==> config.mk <==
export PLATFORM = asap7
export DESIGN_NAME = legv8_multicycle_ctrl
export DESIGN_NICKNAME = d
export VERILOG_FILES = /design/src/rtl/legv8_pkg.sv /design/src/rtl/legv8_opclass.sv /design/src/rtl/legv8_multicycle_ctrl.sv
export SDC_FILE = /design/constraint.sdc
export NUM_CORES = 1
export LEC_CHECK = 0
export ABC_AREA = 1
export BUFFER_PORTS_ARGS = -buffer_cell BUFx2_ASAP7_75t_R
export CAP_MARGIN = 0
export CORE_ASPECT_RATIO = 0.6
export CORE_UTILIZATION = 45
export CORNER = WC
export CTS_CLUSTER_DIAMETER = 40
export DETAILED_ROUTE_END_ITERATION = 10
export HOLD_SLACK_MARGIN = 6.0
export MAX_ROUTING_LAYER = M5
export PLACE_DENSITY = 0.73
export SYNTH_ARGS = -nofsm -noshare
export SYNTH_HDL_FRONTEND = slang
export SYNTH_SLANG_ARGS = --single-unit
==> constraint.sdc <==
# times in ps, capacitances in fF
create_clock -name clk -period 429 [get_ports clk]
set_clock_uncertainty 5 [all_clocks]
set_input_delay 64.35 -clock clk [delete_from_list [all_inputs] [get_ports clk]]
set_output_delay 64.35 -clock clk [all_outputs]
set_load 5 [all_outputs]
==> src/rtl/legv8_pkg.sv <==
// ---------------------------------------------------------------------------
// legv8_pkg
// Shared definitions for the multicycle LEGv8 main control FSM:
//   - FSM state encodings (state_e)
//   - full 11-bit opcodes and the CBZ / B prefix patterns
//   - alu_op codes consumed by the ALU control decoder
//   - alu_src_b select codes
//   - opclass_t, the decoded opcode class bundle
// ---------------------------------------------------------------------------
package legv8_pkg;

  typedef enum logic [3:0] {
    S_FETCH     = 4'd0,
    S_DECODE    = 4'd1,
    S_MEM_ADDR  = 4'd2,
    S_MEM_READ  = 4'd3,
    S_LOAD_WB   = 4'd4,
    S_MEM_WRITE = 4'd5,
    S_EXECUTE   = 4'd6,
    S_R_WB      = 4'd7,
    S_BRANCH    = 4'd8,
    S_JUMP      = 4'd9,
    S_TRAP      = 4'd15
  } state_e;

  // Full-width opcodes (IR[31:21])
  localparam logic [10:0] OPC_ADD  = 11'b100_0101_1000;
  localparam logic [10:0] OPC_SUB  = 11'b110_0101_1000;
  localparam logic [10:0] OPC_AND  = 11'b100_0101_0000;
  localparam logic [10:0] OPC_ORR  = 11'b101_0101_0000;
  localparam logic [10:0] OPC_LDUR = 11'b111_1100_0010;
  localparam logic [10:0] OPC_STUR = 11'b111_1100_0000;

  // CBZ is identified by opcode[10:3], B by opcode[10:5]
  localparam logic [7:0] CBZ_PREFIX = 8'b1011_0100;
  localparam logic [5:0] B_PREFIX   = 6'b00_0101;

  // ALU operation codes
  localparam logic [1:0] ALU_OP_ADD   = 2'b00;
  localparam logic [1:0] ALU_OP_PASSB = 2'b01;
  localparam logic [1:0] ALU_OP_RTYPE = 2'b10;

  // ALU B-operand selects
  localparam logic [1:0] ALUB_REG     = 2'b00;
  localparam logic [1:0] ALUB_FOUR    = 2'b01;
  localparam logic [1:0] ALUB_IMM     = 2'b10;
  localparam logic [1:0] ALUB_IMM_SH2 = 2'b11;

  typedef struct packed {
    logic rtype;
    logic load;
    logic store;
    logic cbz;
    logic b;
    logic illegal;
  } opclass_t;

endpackage

==> src/rtl/legv8_opclass.sv <==
// ---------------------------------------------------------------------------
// legv8_opclass
// Purely combinational opcode classifier. Exactly one field of o_class is
// set for any input; anything not recognised is flagged illegal.
// Ports:
//   i_opcode [10:0]  IR[31:21]
//   o_class          {rtype, load, store, cbz, b, illegal}
// ---------------------------------------------------------------------------
module legv8_opclass
  import legv8_pkg::*;
(
  input  logic [10:0] i_opcode,
  output opclass_t    o_class
);

  logic w_rtype;
  logic w_load;
  logic w_store;
  logic w_cbz;
  logic w_b;

  assign w_rtype = (i_opcode == OPC_ADD) || (i_opcode == OPC_SUB) ||
                   (i_opcode == OPC_AND) || (i_opcode == OPC_ORR);
  assign w_load  = (i_opcode == OPC_LDUR);
  assign w_store = (i_opcode == OPC_STUR);
  assign w_cbz   = (i_opcode[10:3] == CBZ_PREFIX);
  assign w_b     = (i_opcode[10:5] == B_PREFIX);

  assign o_class.rtype   = w_rtype;
  assign o_class.load    = w_load;
  assign o_class.store   = w_store;
  assign o_class.cbz     = w_cbz;
  assign o_class.b       = w_b;
  assign o_class.illegal = ~(w_rtype | w_load | w_store | w_cbz | w_b);

endmodule

==> src/rtl/legv8_multicycle_ctrl.sv <==
// ---------------------------------------------------------------------------
// legv8_multicycle_ctrl
// Main control FSM of the multicycle LEGv8 core. Steps one instruction at a
// time through FETCH / DECODE / EXECUTE / MEM / WB and drives the datapath
// mux selects, write enables and the 2-bit ALU-op code.
//
// Memory handshake: a memory access (FETCH, MEM_READ, MEM_WRITE) holds its
// request high and the FSM stays in that state until mem_ready=1, which marks
// the cycle the access completes; the state advances on that cycle's edge.
//
// Parameters:
//   PERF_W        width of the performance counters
//   ILLEGAL_HALT  1 = illegal opcode parks the FSM in TRAP, 0 = skip it
// Optional build macro:
//   LEGV8_MC_PERF_EN  adds cycle_cnt / instr_cnt outputs
// Ports:
//   clk, reset            clock, synchronous active-high reset
//   opcode[10:0]          IR[31:21], valid from DECODE onward
//   zero                  ALU zero flag (consumed by the datapath PC logic)
//   mem_ready             memory completes the current access this cycle
//   pc_write .. alu_op    datapath controls (all 0 while reset=1)
//   illegal               one-cycle pulse in DECODE on an undecodable opcode
//   state_o[3:0]          current state for debug
//   cycle_cnt, instr_cnt  performance counters (LEGV8_MC_PERF_EN only)
// ---------------------------------------------------------------------------
module legv8_multicycle_ctrl
  import legv8_pkg::*;
#(
  parameter int PERF_W       = 32,
  parameter bit ILLEGAL_HALT = 1'b1
) (
  input  logic              clk,
  input  logic              reset,
  input  logic [10:0]       opcode,
  input  logic              zero,
  input  logic              mem_ready,
  output logic              pc_write,
  output logic              pc_write_cond,
  output logic              pc_source,
  output logic              ir_write,
  output logic              mem_read,
  output logic              mem_write,
  output logic              i_or_d,
  output logic              mem_to_reg,
  output logic              reg_write,
  output logic              reg2loc,
  output logic              alu_src_a,
  output logic [1:0]        alu_src_b,
  output logic [1:0]        alu_op,
  output logic              illegal,
  output logic [3:0]        state_o
`ifdef LEGV8_MC_PERF_EN
  ,
  output logic [PERF_W-1:0] cycle_cnt,
  output logic [PERF_W-1:0] instr_cnt
`endif
);

  if (PERF_W < 1) begin : g_perf_w_check
    $error("PERF_W must be at least 1");
  end

  state_e   r_state;
  opclass_t w_class;

  // The zero flag qualifies pc_write_cond inside the datapath; the FSM only
  // has to raise pc_write_cond in BRANCH, so zero is not needed here.
  logic w_unused_zero;
  assign w_unused_zero = zero;

  legv8_opclass u_opclass (
    .i_opcode (opcode),
    .o_class  (w_class)
  );

  // -------------------------------------------------------------------------
  // State register and next-state logic
  // -------------------------------------------------------------------------
  always_ff @(posedge clk) begin
    if (reset) begin
      r_state <= S_FETCH;
    end else begin
      case (r_state)
        S_FETCH:     if (mem_ready) r_state <= S_DECODE;
        S_DECODE: begin
          if (w_class.rtype)                     r_state <= S_EXECUTE;
          else if (w_class.load || w_class.store) r_state <= S_MEM_ADDR;
          else if (w_class.cbz)                   r_state <= S_BRANCH;
          else if (w_class.b)                     r_state <= S_JUMP;
          else                                    r_state <= ILLEGAL_HALT ? S_TRAP : S_FETCH;
        end
        S_MEM_ADDR:  r_state <= w_class.store ? S_MEM_WRITE : S_MEM_READ;
        S_MEM_READ:  if (mem_ready) r_state <= S_LOAD_WB;
        S_LOAD_WB:   r_state <= S_FETCH;
        S_MEM_WRITE: if (mem_ready) r_state <= S_FETCH;
        S_EXECUTE:   r_state <= S_R_WB;
        S_R_WB:      r_state <= S_FETCH;
        S_BRANCH:    r_state <= S_FETCH;
        S_JUMP:      r_state <= S_FETCH;
        S_TRAP:      r_state <= S_TRAP;
        default:     r_state <= S_FETCH;
      endcase
    end
  end

  // -------------------------------------------------------------------------
  // Output decode. Moore outputs from r_state, plus the FETCH Mealy terms
  // (ir_write / pc_write follow mem_ready) and the DECODE illegal pulse.
  // Everything is held at 0 during reset so an aborted instruction can never
  // write anything on the reset cycle.
  // -------------------------------------------------------------------------
  always_comb begin
    pc_write      = 1'b0;
    pc_write_cond = 1'b0;
    pc_source     = 1'b0;
    ir_write      = 1'b0;
    mem_read      = 1'b0;
    mem_write     = 1'b0;
    i_or_d        = 1'b0;
    mem_to_reg    = 1'b0;
    reg_write     = 1'b0;
    reg2loc       = 1'b0;
    alu_src_a     = 1'b0;
    alu_src_b     = ALUB_REG;
    alu_op        = ALU_OP_ADD;
    illegal       = 1'b0;
    state_o       = 4'd0;
    if (!reset) begin
      state_o = r_state;
      case (r_state)
        S_FETCH: begin
          mem_read  = 1'b1;
          alu_src_b = ALUB_FOUR;
          ir_write  = mem_ready;
          pc_write  = mem_ready;
        end
        S_DECODE: begin
          // Branch target PC + (imm<<2) is parked in ALUOut for BRANCH/JUMP
          alu_src_b = ALUB_IMM_SH2;
          reg2loc   = w_class.store | w_class.cbz;
          illegal   = w_class.illegal;
        end
        S_MEM_ADDR: begin
          alu_src_a = 1'b1;
          alu_src_b = ALUB_IMM;
          reg2loc   = w_class.store;
        end
        S_MEM_READ: begin
          mem_read = 1'b1;
          i_or_d   = 1'b1;
        end
        S_LOAD_WB: begin
          reg_write  = 1'b1;
          mem_to_reg = 1'b1;
        end
        S_MEM_WRITE: begin
          mem_write = 1'b1;
          i_or_d    = 1'b1;
          reg2loc   = 1'b1;
        end
        S_EXECUTE: begin
          alu_src_a = 1'b1;
          alu_op    = ALU_OP_RTYPE;
        end
        S_R_WB: begin
          reg_write = 1'b1;
        end
        S_BRANCH: begin
          alu_src_a     = 1'b1;
          alu_op        = ALU_OP_PASSB;
          reg2loc       = 1'b1;
          pc_write_cond = 1'b1;
          pc_source     = 1'b1;
        end
        S_JUMP: begin
          pc_write  = 1'b1;
          pc_source = 1'b1;
        end
        default: ;
      endcase
    end
  end

`ifdef LEGV8_MC_PERF_EN
  // -------------------------------------------------------------------------
  // Performance counters
  // -------------------------------------------------------------------------
  logic [PERF_W-1:0] r_cycle_cnt;
  logic [PERF_W-1:0] r_instr_cnt;
  logic              w_complete;

  // An instruction retires on the edge that takes the FSM back into FETCH
  always_comb begin
    w_complete = 1'b0;
    case (r_state)
      S_LOAD_WB, S_R_WB, S_BRANCH, S_JUMP: w_complete = 1'b1;
      S_MEM_WRITE: w_complete = mem_ready;
      S_DECODE:    w_complete = w_class.illegal & ~ILLEGAL_HALT;
      default:     w_complete = 1'b0;
    endcase
  end

  always_ff @(posedge clk) begin
    if (reset) begin
      r_cycle_cnt <= '0;
      r_instr_cnt <= '0;
    end else begin
      if (r_state != S_TRAP) r_cycle_cnt <= r_cycle_cnt + PERF_W'(1);
      if (w_complete)        r_instr_cnt <= r_instr_cnt + PERF_W'(1);
    end
  end

  assign cycle_cnt = reset ? '0 : r_cycle_cnt;
  assign instr_cnt = reset ? '0 : r_instr_cnt;
`endif

endmodule
# Word level (Yosys, flattened, before mapping)
# Cells that the tools add are included.
[word_totals] ff_bits=4 latchBits=0 mem_bits_rw=0 mem_bits_ro=0 in_bits=15 out_inout_bits=20 wordCells=78 memories=0
[classes] n_addsub=0 mul=0 div_mod_pow=0 n_lt_le_gt_ge=0 n_eq_ne=21 n_shift=0 muxes=38 bitwise_logic=6 reduce_logical=12
[ops] op="equality test 11 bit (second input constant)" n=6
[ops] op="case mux 4 bit (7 select lines)" n=1
[ops] op="two-way mux 4 bit" n=6
[ops] op="two-way mux 1 bit" n=22
[ops] op="equality test 4 x 3 -> 1 bit (second input constant)" n=4
[ops] op="equality test 4 bit (second input constant)" n=3
[ops] op="OR reduction 2 bit" n=5
[ops] op="two-way mux 3 bit" n=3
[ops] op="equality test 4 x 2 -> 1 bit (second input constant)" n=2
[ops] op="equality test 8 bit (second input constant)" n=1
[ops] op="equality test 6 x 3 -> 1 bit (second input constant)" n=1
[ops] op="!= test 2 bit (second input constant)" n=3
[ops] op="case mux 2 bit (3 select lines)" n=1
[ops] op="OR 1 bit" n=5
[ops] op="equality test 4 x 1 -> 1 bit (second input constant)" n=1
[ops] op="logical NOT 4 bit" n=1
[ops] op="logical OR 1 bit" n=4
[ops] op="two-way mux 2 bit" n=2
[ops] op="case mux 2 bit (2 select lines)" n=1
[ops] op="case mux 1 bit (3 select lines)" n=1
[ops] op="AND reduction 3 bit" n=1
[ops] op="OR reduction 3 bit" n=1
[ops] op="case mux 1 bit (2 select lines)" n=1
[ops] op="NOT 1 bit" n=1

# Longest topological paths before layout
# Gate-level depths: netlist of run 1.
[depth] depth_word=11 depth_mapped=10 ltp_nobuf=9

# By module
# A second synthesis of run 1 with hierarchy kept.
[unflattened] cells_unflattened=143 hier_area_um2=14.580
[by_module_without_submodules] module="legv8_multicycle_ctrl" n_inst=1 cells_each=93 area_per_inst_um2=9.987 seq_area_each_um2=1.166
[by_module_without_submodules] module="legv8_opclass" n_inst=1 cells_each=50 area_per_inst_um2=4.593 seq_area_each_um2=0.000

# Least setup slack after synthesis of run 1
# OpenSTA, ideal clock, no wires.
[synth_timing] path_type="register to output" startpoint="reg r_state[3]" endpoint="out alu_src_a" arrival_time_ps=323.6 t_required_ps=359.6 slack_ps=36.0 stages_incl_launch_ff=6 n_path_buf=1 path_cell_list="DFFHQNx1 NOR2x2 AND3x1 BUFx6f AND2x4 AO21x2"
[synth_between] elab_chain_cells=4 elab_cells_between_ends=6 cone_classes="eq/ne: 3; mux: 2; reduce/logical: 1"
[synth_rtl] element="start, declared" line_no="legv8_multicycle_ctrl.sv:63" rtl="state_e r_state;"
[synth_rtl] element="start signal, assigned" line_no="legv8_multicycle_ctrl.sv:90" rtl="else r_state <= ILLEGAL_HALT ? S_TRAP : S_FETCH;"
[synth_rtl] element="start signal, assigned" line_no="legv8_multicycle_ctrl.sv:92" rtl="S_MEM_ADDR: r_state <= w_class.store ? S_MEM_WRITE : S_MEM_READ;"
[synth_rtl] element="equality test 4 bit (tied with other cells)" line_no="legv8_multicycle_ctrl.sv:130" rtl="case (r_state)"
[synth_rtl] element="OR reduction 3 bit (no line) *"
[synth_rtl] element="two-way mux 1 bit *" line_no="legv8_multicycle_ctrl.sv:130"
[synth_rtl] element="two-way mux 1 bit *" line_no="legv8_multicycle_ctrl.sv:128" rtl="if (!reset) begin"
[synth_rtl] element="end, declared" line_no="legv8_multicycle_ctrl.sv:47" rtl="output logic alu_src_a,"
# Every way passes the cells marked *; elsewhere a longest branch is shown, timed or not.

# Final worst setup path of run 1
[layout_timing] startpoint="reg r_state[0]" endpoint="out reg2loc"
[layout_between] elab_chain_cells=4 elab_cells_between_ends=7 cone_classes="eq/ne: 4; mux: 2; reduce/logical: 1"
[layout_rtl] element="equality test 4 bit / equality test 4 x 3 -> 1 bit (equally long branches)" line_no="legv8_multicycle_ctrl.sv:130"
[layout_rtl] element="OR reduction 2 bit (no line)"
[layout_rtl] element="case mux 1 bit (3 select lines) *" line_no="legv8_multicycle_ctrl.sv:130"
[layout_rtl] element="two-way mux 1 bit *" line_no="legv8_multicycle_ctrl.sv:128"
[layout_rtl] element="end, declared" line_no="legv8_multicycle_ctrl.sv:46" rtl="output logic reg2loc,"
# Marked as above.

==> impl_metrics.yaml, run 1 <==
timing:
  timing.fmax_mhz: 2330
  slew_viol_final: 0
  whs_ps: 72.8
  hold_viol: 0
  rsz0062_at_grt: "true"
  layout_setup_ws_ps: -1.10
  setup_viol: 2
  final.min_clock_period_ps: 430
  fin_crit_sh_pct: 100
  slew-limit-headroom_pct: 71.1
  tightest_slew_ps: 92.4
route:
  antenna_left: 0
  wl_um: 290
  avgRoutedWirePerCell_um: 1.43
  vias_per_cell: 5.67
  first_iter_violations: 24
  vias: 1150
  dr.pass1.iters: 2
  drc: 0
finish:
  largest-register: "r_state"
  largest_reg_flops: 4
  final_core_util_pct: 60.8
  nets: 190
  nFillCells: 164
  largestRegisters: "r_state x4"
  drive_gt1_share_pct: 46.8
  diodes: 0
  syn2layout_area_growth_pct: 30.4
setup_path:
  crit_type: "reg2out"
  cp_slowest_cell: "DFFHQNx1"
  r2r_setup_slack_ps: 16
  crit_arrival_ps: 361
  cpPeakStageDelay_ps: 108
  start_kind: "register"
  crit_fanout: 3
  crit_required_ps: 360
  reg2regPathDepth: 10
  path_cells: "BUFx3, AND2x4, NOR2x2, AND2x4, INVx2, OAI21x1, BUFx3"
  critical_path.endpoint_type: "output port"
pwr:
  p_leak_nw: 230
  power_density_nw_per_um2: 9200
  vdd_drop_max_mv: 1.63
synth:
  synth_top_flop_cell: "DFFHQNx1"
  ys_seq_area_share_pct: 9.00
  ys_ff_latch: 4
  synth_area_um2: 13.0
  synth_warnings: 1
  synth_top_area_share_pct: 14.8
  yosysTopAreaCell: "NOR2x1"
  syn_inst: 129
  syn_nets: 144
  synth-async-reset-ratio_pct: 0
  synthTopCellsByArea: "NOR2x1, NAND2x1, DFFHQNx1"
  avgSynthCellArea_um2: 0.100
  synth_cell_types: 25
global_routing:
  grt_max_degree: 10
  grt_overflow_total: 0
  first_global_vias: 1099
  grt_pass1_wl_um: 467
  grt_usage_pct: 8.95
placed_design:
  hpwl_um: 243
  place_ws_ps: 18.9
  portBuffers: 33
  place.gp.congestion: 0.554
clock_network:
  clk_latency_ps: 51
  htreeDepth: 1
  cts-root-buf: "BUFx2"
  clockBufferDepth: 2
  cts_buffers: 3
  holdBufCountCts: 0
  clkTransAtPathRegs_ps: 16
  cts_tree: "built"
  clock_sinks: 4
floorplanning:
  die_width_um: 8.93
  core_area_um2: 27.8
  dieArea_um2: 55.0
  die_h_um: 6.16
  pin_count: 35
  core.rowCount: 15
  initial_core_util_pct: 46.7
outcome:
  failed_checks: "setup timing"
  status: "finished with violations"
flow_run:
  maxCapViolCount: 0
hold_path:
  worstHoldPathCells: 4
  hold_class: "in2reg"
layout by cell type, fill, tap and decap left out:
master    instances
BUFx2            39
INVx1            22
NOR2x1           20
NAND2x1          14
AND2x2            9
AND3x1            9
BUFx3             9
NOR2x2            7
AO21x1            6
AND2x4            5
OAI21x1           5
AOI21x1           5
NAND3x1           3
INVx2             3
DFFHQNx1          3
NAND2x2           2
NOR3x1            2
INVx5             1
OR2x2             1
AO21x2            1
AND4x1            1
AOI22x1           1
OR3x1             1
OA21x2            1
BUFx6f            1
DFFHQNx2          1
BUFx4f            1
cells in the mapped netlist (3+ instances only):
library cell  count
OAI21x1           5
INVx1            23
AND2x2           10
NAND3x1           3
AND2x4            4
BUFx6f            3
AO21x1            6
AND3x1            9
NAND2x1          14
NOR2x2            5
DFFHQNx1          4
NOR2x1           22
AOI21x1           5
power breakdown:
group | switching [mW] | leakage [nW] | internal [mW]
logic | 0.0733 | 215 | 0.0535
clock network | 0.00359 | 2.83 | 0.00548
registers | 0.00387 | 11.6 | 0.0155
total | 0.0807 | 230 | 0.0745
final cells by class:
cell class,instances,area (um2),share of cell area [%]
clock buffers,3,0.219,1.29
inverters,26,1.24,7.33
multi-input cells,93,9.71,57.5
flip-flops and latches,4,1.18,6.99
well taps,30,0.875,5.18
repair buffers,47,3.67,21.7
worst max-delay path: cells and delay by family (launching register included):
kind                   cells  cell delay [ps]
flip-flops                 1              108
AND/OR/NAND/NOR            3               84
buffers and inverters      3               99
AO/OA/AOI/OAI              1               16
worst paths after layout:
kind,from,to
max,r_state[0],reg2loc
min,opcode[1],r_state[2]
max reg2reg,r_state[0],r_state[1]
min reg2reg,r_state[1],r_state[1]
cells by family (layout without fill, tap and decap cells):
family / Yosys count / count (layout) / share of synthesized area, %
compound gates: 19 / 19 / 15.7
buf+inv: 32 / 76 / 17.4
flops: 4 / 4 / 9.00
simple gates: 74 / 74 / 57.8
timing repair:
action / 4_1_cts / 5_1_grt
endpoints found under the setup margin: 4 / 7
pin swaps: 0 / 2
setup buffers: 4 / 5
resized for setup: 7 / 6
through the flow:
| stage | instance area, um2 | cells | setup TNS, ps | power [mW] |
|---|---|---|---|---|
| 3_5_place_dp | 15.6 | 191 | 0 | 0.130 |
| 3_3_place_gp | 15.6 | 191 | 0 | 0.129 |
| 2_1_floorplan | 13.0 | 129 | 0 | 0.117 |
| 4_1_cts | 16.4 | 198 | -5.29 | 0.147 |
| 5_1_grt | 16.9 | 203 | -28.0 | 0.161 |
| 6_report | 16.9 | 203 | -1.89 | 0.155 |
per-layer routing:
layer / global-route usage (%) / routed length (um)
M2: 16.6 / 123
M3: 11.7 / 120
M4: 1.84 / 23
M5: 3.57 / 23
M6: - / 0
M7: - / 0
(Power assumes the default switching activity.)
==> run 2, diff against run 1 <==
--- a/config.mk
+++ b/config.mk
@@ -8,10 +8,9 @@
 export ABC_AREA = 1
 export BUFFER_PORTS_ARGS = -buffer_cell BUFx2_ASAP7_75t_R
 export CAP_MARGIN = 0
-export CORE_ASPECT_RATIO = 0.6
 export CORE_UTILIZATION = 45
 export CORNER = WC
-export CTS_CLUSTER_DIAMETER = 40
+export CTS_CLUSTER_DIAMETER = 8
 export DETAILED_ROUTE_END_ITERATION = 10
 export HOLD_SLACK_MARGIN = 6.0
 export MAX_ROUTING_LAYER = M5
==> run 2 against run 1 <==
Against the previous run: the run now ends clean; largest power group unchanged; final cell count is 4.9% higher; sequential power hardly changed; clock-buffer cell count unchanged; first-iteration DRC count shrank 54%.
==> impl_metrics.yaml, run 2 (synthesis gave the netlist of run 1 again) <==
route:
  drc: 0
  vias_per_cell: 5.40
  vias: 1150
  first_iter_violations: 11
  wl_um: 250
  avgRoutedWirePerCell_um: 1.17
  antenna_left: 0
  dr.pass1.iters: 2
flow_run:
  maxCapViolCount: 0
finish:
  syn2layout_area_growth_pct: 34.4
  final_cell_mix: "BUFx2, INVx1, NOR2x1"
  final_cells: 213
  largest-register: "r_state"
  diodes: 0
  drive_gt1_share_pct: 46.9
  largest_reg_flops: 4
  largestRegisters: "r_state x4"
  mostFrequentLayoutCell: "BUFx2"
  nets: 192
  nFillCells: 163
clock_network:
  clkTransAtPathRegs_ps: 15
  htreeDepth: 1
  clockBufferDepth: 2
  cts-root-buf: "BUFx2"
  holdBufCountCts: 0
  cts_tree: "built"
  cts_buffers: 3
  clock_sinks: 4
  clk_latency_ps: 49
floorplanning:
  dieArea_um2: 54.3
  core_area_um2: 27.1
  die_h_um: 7.37
  core.rowCount: 19
  pin_count: 35
  die_width_um: 7.37
  initial_core_util_pct: 47.7
setup_path:
  cp_slowest_cell: "DFFHQNx1"
  crit_fanout: 7
  critical_path.endpoint_type: "output port"
  critPathMostFrequentCell: "AND2x4"
  path_cells: "BUFx6f, AND2x4, NOR2x2, AND2x4, INVx2, OAI21x1, BUFx3"
  critPathTopFamily: "flip-flops"
  start_kind: "register"
  cpPeakStageDelay_ps: 103
  crit_arrival_ps: 350
  path_buf_inv: 3
  crit_type: "reg2out"
  crit_required_ps: 360
timing:
  slew-limit-headroom_pct: 75.0
  fin_crit_sh_pct: 97.8
  hold_viol: 0
  slew_viol_final: 0
  timing.fmax_mhz: 2380
  layout_setup_ws_ps: 9.65
  tightest_slew_ps: 80.0
  final.min_clock_period_ps: 419
  rsz0062_at_grt: "true"
  setup_viol: 0
global_routing:
  grt_usage_pct: 7.76
  first_global_vias: 1147
  grt_max_degree: 10
  grt_overflow_total: 0
  grt_pass1_wl_um: 422
outcome:
  status: "finished clean"
placed_design:
  place.gp.congestion: 0.499
  place_ws_ps: 30.6
  placedCellCount: 198
  portBuffers: 33
  hpwl_um: 217
pwr:
  power_density_nw_per_um2: 8880
  p_total_mw: 0.155
  vdd_drop_max_mv: 4.42
  p_leak_nw: 240
hold_path:
  hold_class: "in2reg"
[run 2: cell count changes in the layout (fill, tap and decap cells not counted), sizes merged]
cell and change:
BUF +2
[run 2: final cells by class]
class | count | area [um2] | share of cell area [%]
Clock buffer | 3 | 0.219 | 1.26
Inverter | 26 | 1.24 | 7.11
Multi-Input combinational cell | 93 | 9.83 | 56.4
Sequential cell | 4 | 1.17 | 6.69
Tap cell | 38 | 1.11 | 6.36
Timing Repair Buffer | 49 | 3.86 | 22.2
[run 2: path summary, 6_finish.rpt]
path | depth (start not counted) | endpoint | from | slack, ps
worst min register to register | 3 | r_state[1] | r_state[1] | 128
worst min-delay path | 4 | r_state[2] | opcode[1] | 74
worst max register to register | 9 | r_state[1] | r_state[0] | 53
worst max-delay path | 7 | reg2loc | r_state[0] | 10
[run 2: stage by stage]
stage / hold slack (ps) / area [um2] / setup TNS, ps / util, %
final: 74.4 / 17.4 / 0 / 64.2
after global routing: 72.2 / 17.4 / -3.84 / 64.2
after CTS: 71.5 / 16.5 / 0 / 61.0
after detailed placement: 126 / 15.8 / 0 / 58.2
after global placement: 126 / 15.8 / 0 / 58.2
after floorplan: 89.1 / 13.0 / 0 / -
[run 2: worst register-to-register path: stages, from the launching register on]
cell and delay (ps):
DFFHQNx1 102, BUFx6f 47, AND2x4 35, NOR2x2 18
BUFx2 34, NAND2x1 24, NAND2x1 26, NAND2x1 22
NOR2x1 23, AOI21x1 19
[run 2: what timing repair did]
item,4_1_cts,5_1_grt
gates resized for setup,9,5
setup endpoints to repair,5,4
setup buffers,2,10
pin swaps,1,4
[run 2: power by group]
part	switching (mW)	internal (mW)	total, mW
Combinational	0.0719	0.0548	0.127
Clock	0.00319	0.00546	0.00866
Sequential	0.00395	0.0152	0.0192
Total	0.0791	0.0754	0.155
[run 2: per-layer routing]
layer	wire length, um	vias to the layer above	track usage [%]
M1	-	484	-
M6	0	0	-
M4	17	29	1.29
M7	0	-	-
M3	120	71	11.7
M2	92	566	12.9
M5	20	0	3.21
==> run 3, diff against run 2 <==
--- a/config.mk
+++ b/config.mk
@@ -5,7 +5,6 @@
 export SDC_FILE = /design/constraint.sdc
 export NUM_CORES = 1
 export LEC_CHECK = 0
-export ABC_AREA = 1
 export BUFFER_PORTS_ARGS = -buffer_cell BUFx2_ASAP7_75t_R
 export CAP_MARGIN = 0
 export CORE_UTILIZATION = 45
@@ -14,7 +13,7 @@
 export DETAILED_ROUTE_END_ITERATION = 10
 export HOLD_SLACK_MARGIN = 6.0
 export MAX_ROUTING_LAYER = M5
-export PLACE_DENSITY = 0.73
+export PLACE_DENSITY = 0.76
 export SYNTH_ARGS = -nofsm -noshare
 export SYNTH_HDL_FRONTEND = slang
 export SYNTH_SLANG_ARGS = --single-unit
==> run 3 against run 2 <==
Against the previous run: combinational power is 6% higher; final cell count down 15%; total power increased by 4.4%; first-iteration DRC count rose to 3.8 times the previous value; wire length rose by 9.2%; synthesized cell count decreased by 23%; largest cell class unchanged; largest power group unchanged; highest routed layer unchanged.
==> impl_metrics.yaml, run 3 <==
outcome:
  status: "finished clean"
finish:
  nets: 164
  largest_reg_flops: 4
  diodes: 0
  nFillCells: 128
  largestRegisters: "r_state x4"
  syn2layout_area_growth_pct: 49.0
  drive_gt1_share_pct: 58.5
  final_core_util_pct: 69.7
  mostFrequentLayoutCell: "BUFx2"
  final_cell_mix: "BUFx2, AND3x1, INVx1"
  largest-register: "r_state"
timing:
  slew_viol_final: 0
  final.min_clock_period_ps: 425
  rsz0062_at_grt: "true"
  setup_viol: 0
  slew-limit-headroom_pct: 74.1
  hold_viol: 0
  tightest_slew_ps: 83.0
  fin_crit_sh_pct: 99.0
  timing.fmax_mhz: 2350
pwr:
  power_density_nw_per_um2: 10700
  p_total_mw: 0.162
  p_leak_nw: 212
  vdd_drop_max_mv: 4.80
synth:
  synthTopCellsByCount: "AND3x1, INVx1, OA21x2"
  post-synth-top-count-cell: "AND3x1"
  synth_top_area_share_pct: 12.1
  synth_cell_types: 28
  yosysTopAreaCell: "AND3x1"
  ys_ff_latch: 4
  avgSynthCellArea_um2: 0.102
  synth_top_flop_cell: "DFFHQNx1"
  synthTopCellsByArea: "AND3x1, DFFHQNx1, OA21x2"
  synth_warnings: 1
  ys_seq_area_share_pct: 11.6
  synth_area_um2: 10.1
  syn_inst: 99
  syn_nets: 114
  synth-async-reset-ratio_pct: 0
floorplanning:
  dieArea_um2: 45.4
  initial_core_util_pct: 46.8
  core_area_um2: 21.6
  pin_count: 35
  die_h_um: 6.74
  die_width_um: 6.74
  core.rowCount: 17
setup_path:
  crit_required_ps: 360
  timing.rr.end: "r_state[2]"
  start_kind: "register"
  critPathMostFrequentCell: "OA21x2"
  reg2reg_from: "r_state[0]"
  crit_arrival_ps: 355
  reg2regPathDepth: 7
  cpPeakStageDelay_ps: 89
  critical_path.endpoint_type: "output port"
  cp_slowest_cell: "DFFHQNx1"
  path_cells: "INVx2, AND4x1, OA21x2, OA21x2, OA211x2, BUFx6f"
  crit_type: "reg2out"
  crit_fanout: 2
  r2r_setup_slack_ps: 45
clock_network:
  htreeDepth: 1
  cts_tree: "built"
  cts-root-buf: "BUFx2"
  clockBufferDepth: 2
  holdBufCountCts: 0
  clkTransAtPathRegs_ps: 16
  clock_sinks: 4
  clk_latency_ps: 51
  cts_buffers: 3
route:
  drc: 0
  wl_um: 273
  first_iter_violations: 42
  vias: 1120
  antenna_left: 0
  avgRoutedWirePerCell_um: 1.51
  vias_per_cell: 6.19
  dr.pass1.iters: 3
global_routing:
  grtUsagem2_pct: 14.8
  grt_pass1_wl_um: 432
  grt_max_degree: 16
  busiest_layer: "M3"
  use_m4_pct: 2.43
  grt_overflow_total: 0
  grt_usage_pct: 9.80
  use_m3_pct: 15.3
  first_global_vias: 1063
placed_design:
  hpwl_um: 203
  portBuffers: 33
  place.gp.congestion: 0.568
hold_path:
  min_from: "reset"
  worstHoldPathCells: 3
  holdPathEnd: "r_state[3]"
  hold_class: "in2reg"
flow_run:
  maxCapViolCount: 0
[run 3: cell type report]
cell class	instances	area, um2	share of cell area [%]
well taps	34	0.991	6.60
flip-flops and latches	4	1.17	7.76
repair buffers	56	4.48	29.8
inverters	13	0.583	3.88
multi-input cells	71	7.60	50.5
clock buffers	3	0.219	1.45
[run 3: kinds of logic (layout without fill, tap and decap cells)]
family / after synthesis / in the layout / synth area share, %
XOR/XNOR: 3 / 3 / 4.77
AND/OR/NAND/NOR: 42 / 42 / 39.7
AO/OA/AOI/OAI: 26 / 26 / 29.0
flip-flops: 4 / 4 / 11.6
buffers and inverters: 24 / 72 / 14.9
[run 3: how the worst max path moves through the flow]
stage / slack (ps) / endpoint / startpoint
floorplan: 6 / alu_op[0] / r_state[1]
global placement: 9 / reg2loc / opcode[9]
detailed placement: 8 / reg2loc / opcode[9]
CTS: 2 / reg2loc / r_state[0]
global route: -8 / illegal / r_state[0]
finish: 4 / illegal / r_state[0]
[run 3: worst max-delay path: cells and delay by family, from the launching register on]
family                 cells  cell delay [ps]
AOI/OAI and AO/OA          3              110
buffers and inverters      2               50
DFF                        1               89
and+or+nand+nor            1               54
[run 3: power by group]
part,switching (mW),internal [mW],leakage [nW]
registers,0.00363,0.0151,11.1
logic,0.0635,0.0698,198
clock network,0.00377,0.00548,2.83
total,0.0709,0.0904,212
[run 3: metal layers]
layer / vias up / wire length [um]
M4: 22 / 32
M3: 84 / 133
M1: 444 / -
M5: 0 / 18
M6: 0 / 0
M7: - / 0
M2: 570 / 89
[run 3: stage by stage]
step                setup slack [ps]  hold WS (ps)  instance area (um2)  setup TNS (ps)  std cells
floorplan                       6.00           110                 10.1               0         99
global placement                9.21           133                 13.3               0        164
detailed placement              7.52           133                 13.3               0        164
CTS                             2.31          77.9                 14.0               0        171
global route                   -7.62          77.8                 15.0           -16.2        181
finish                          4.35          79.4                 15.0               0        181
[run 3: what timing repair did]
action,4_1_cts,5_1_grt
pin swaps,0,4
cloned,0,1
setup endpoints to repair,2,7
setup buffers,4,9
gates resized for setup,7,11
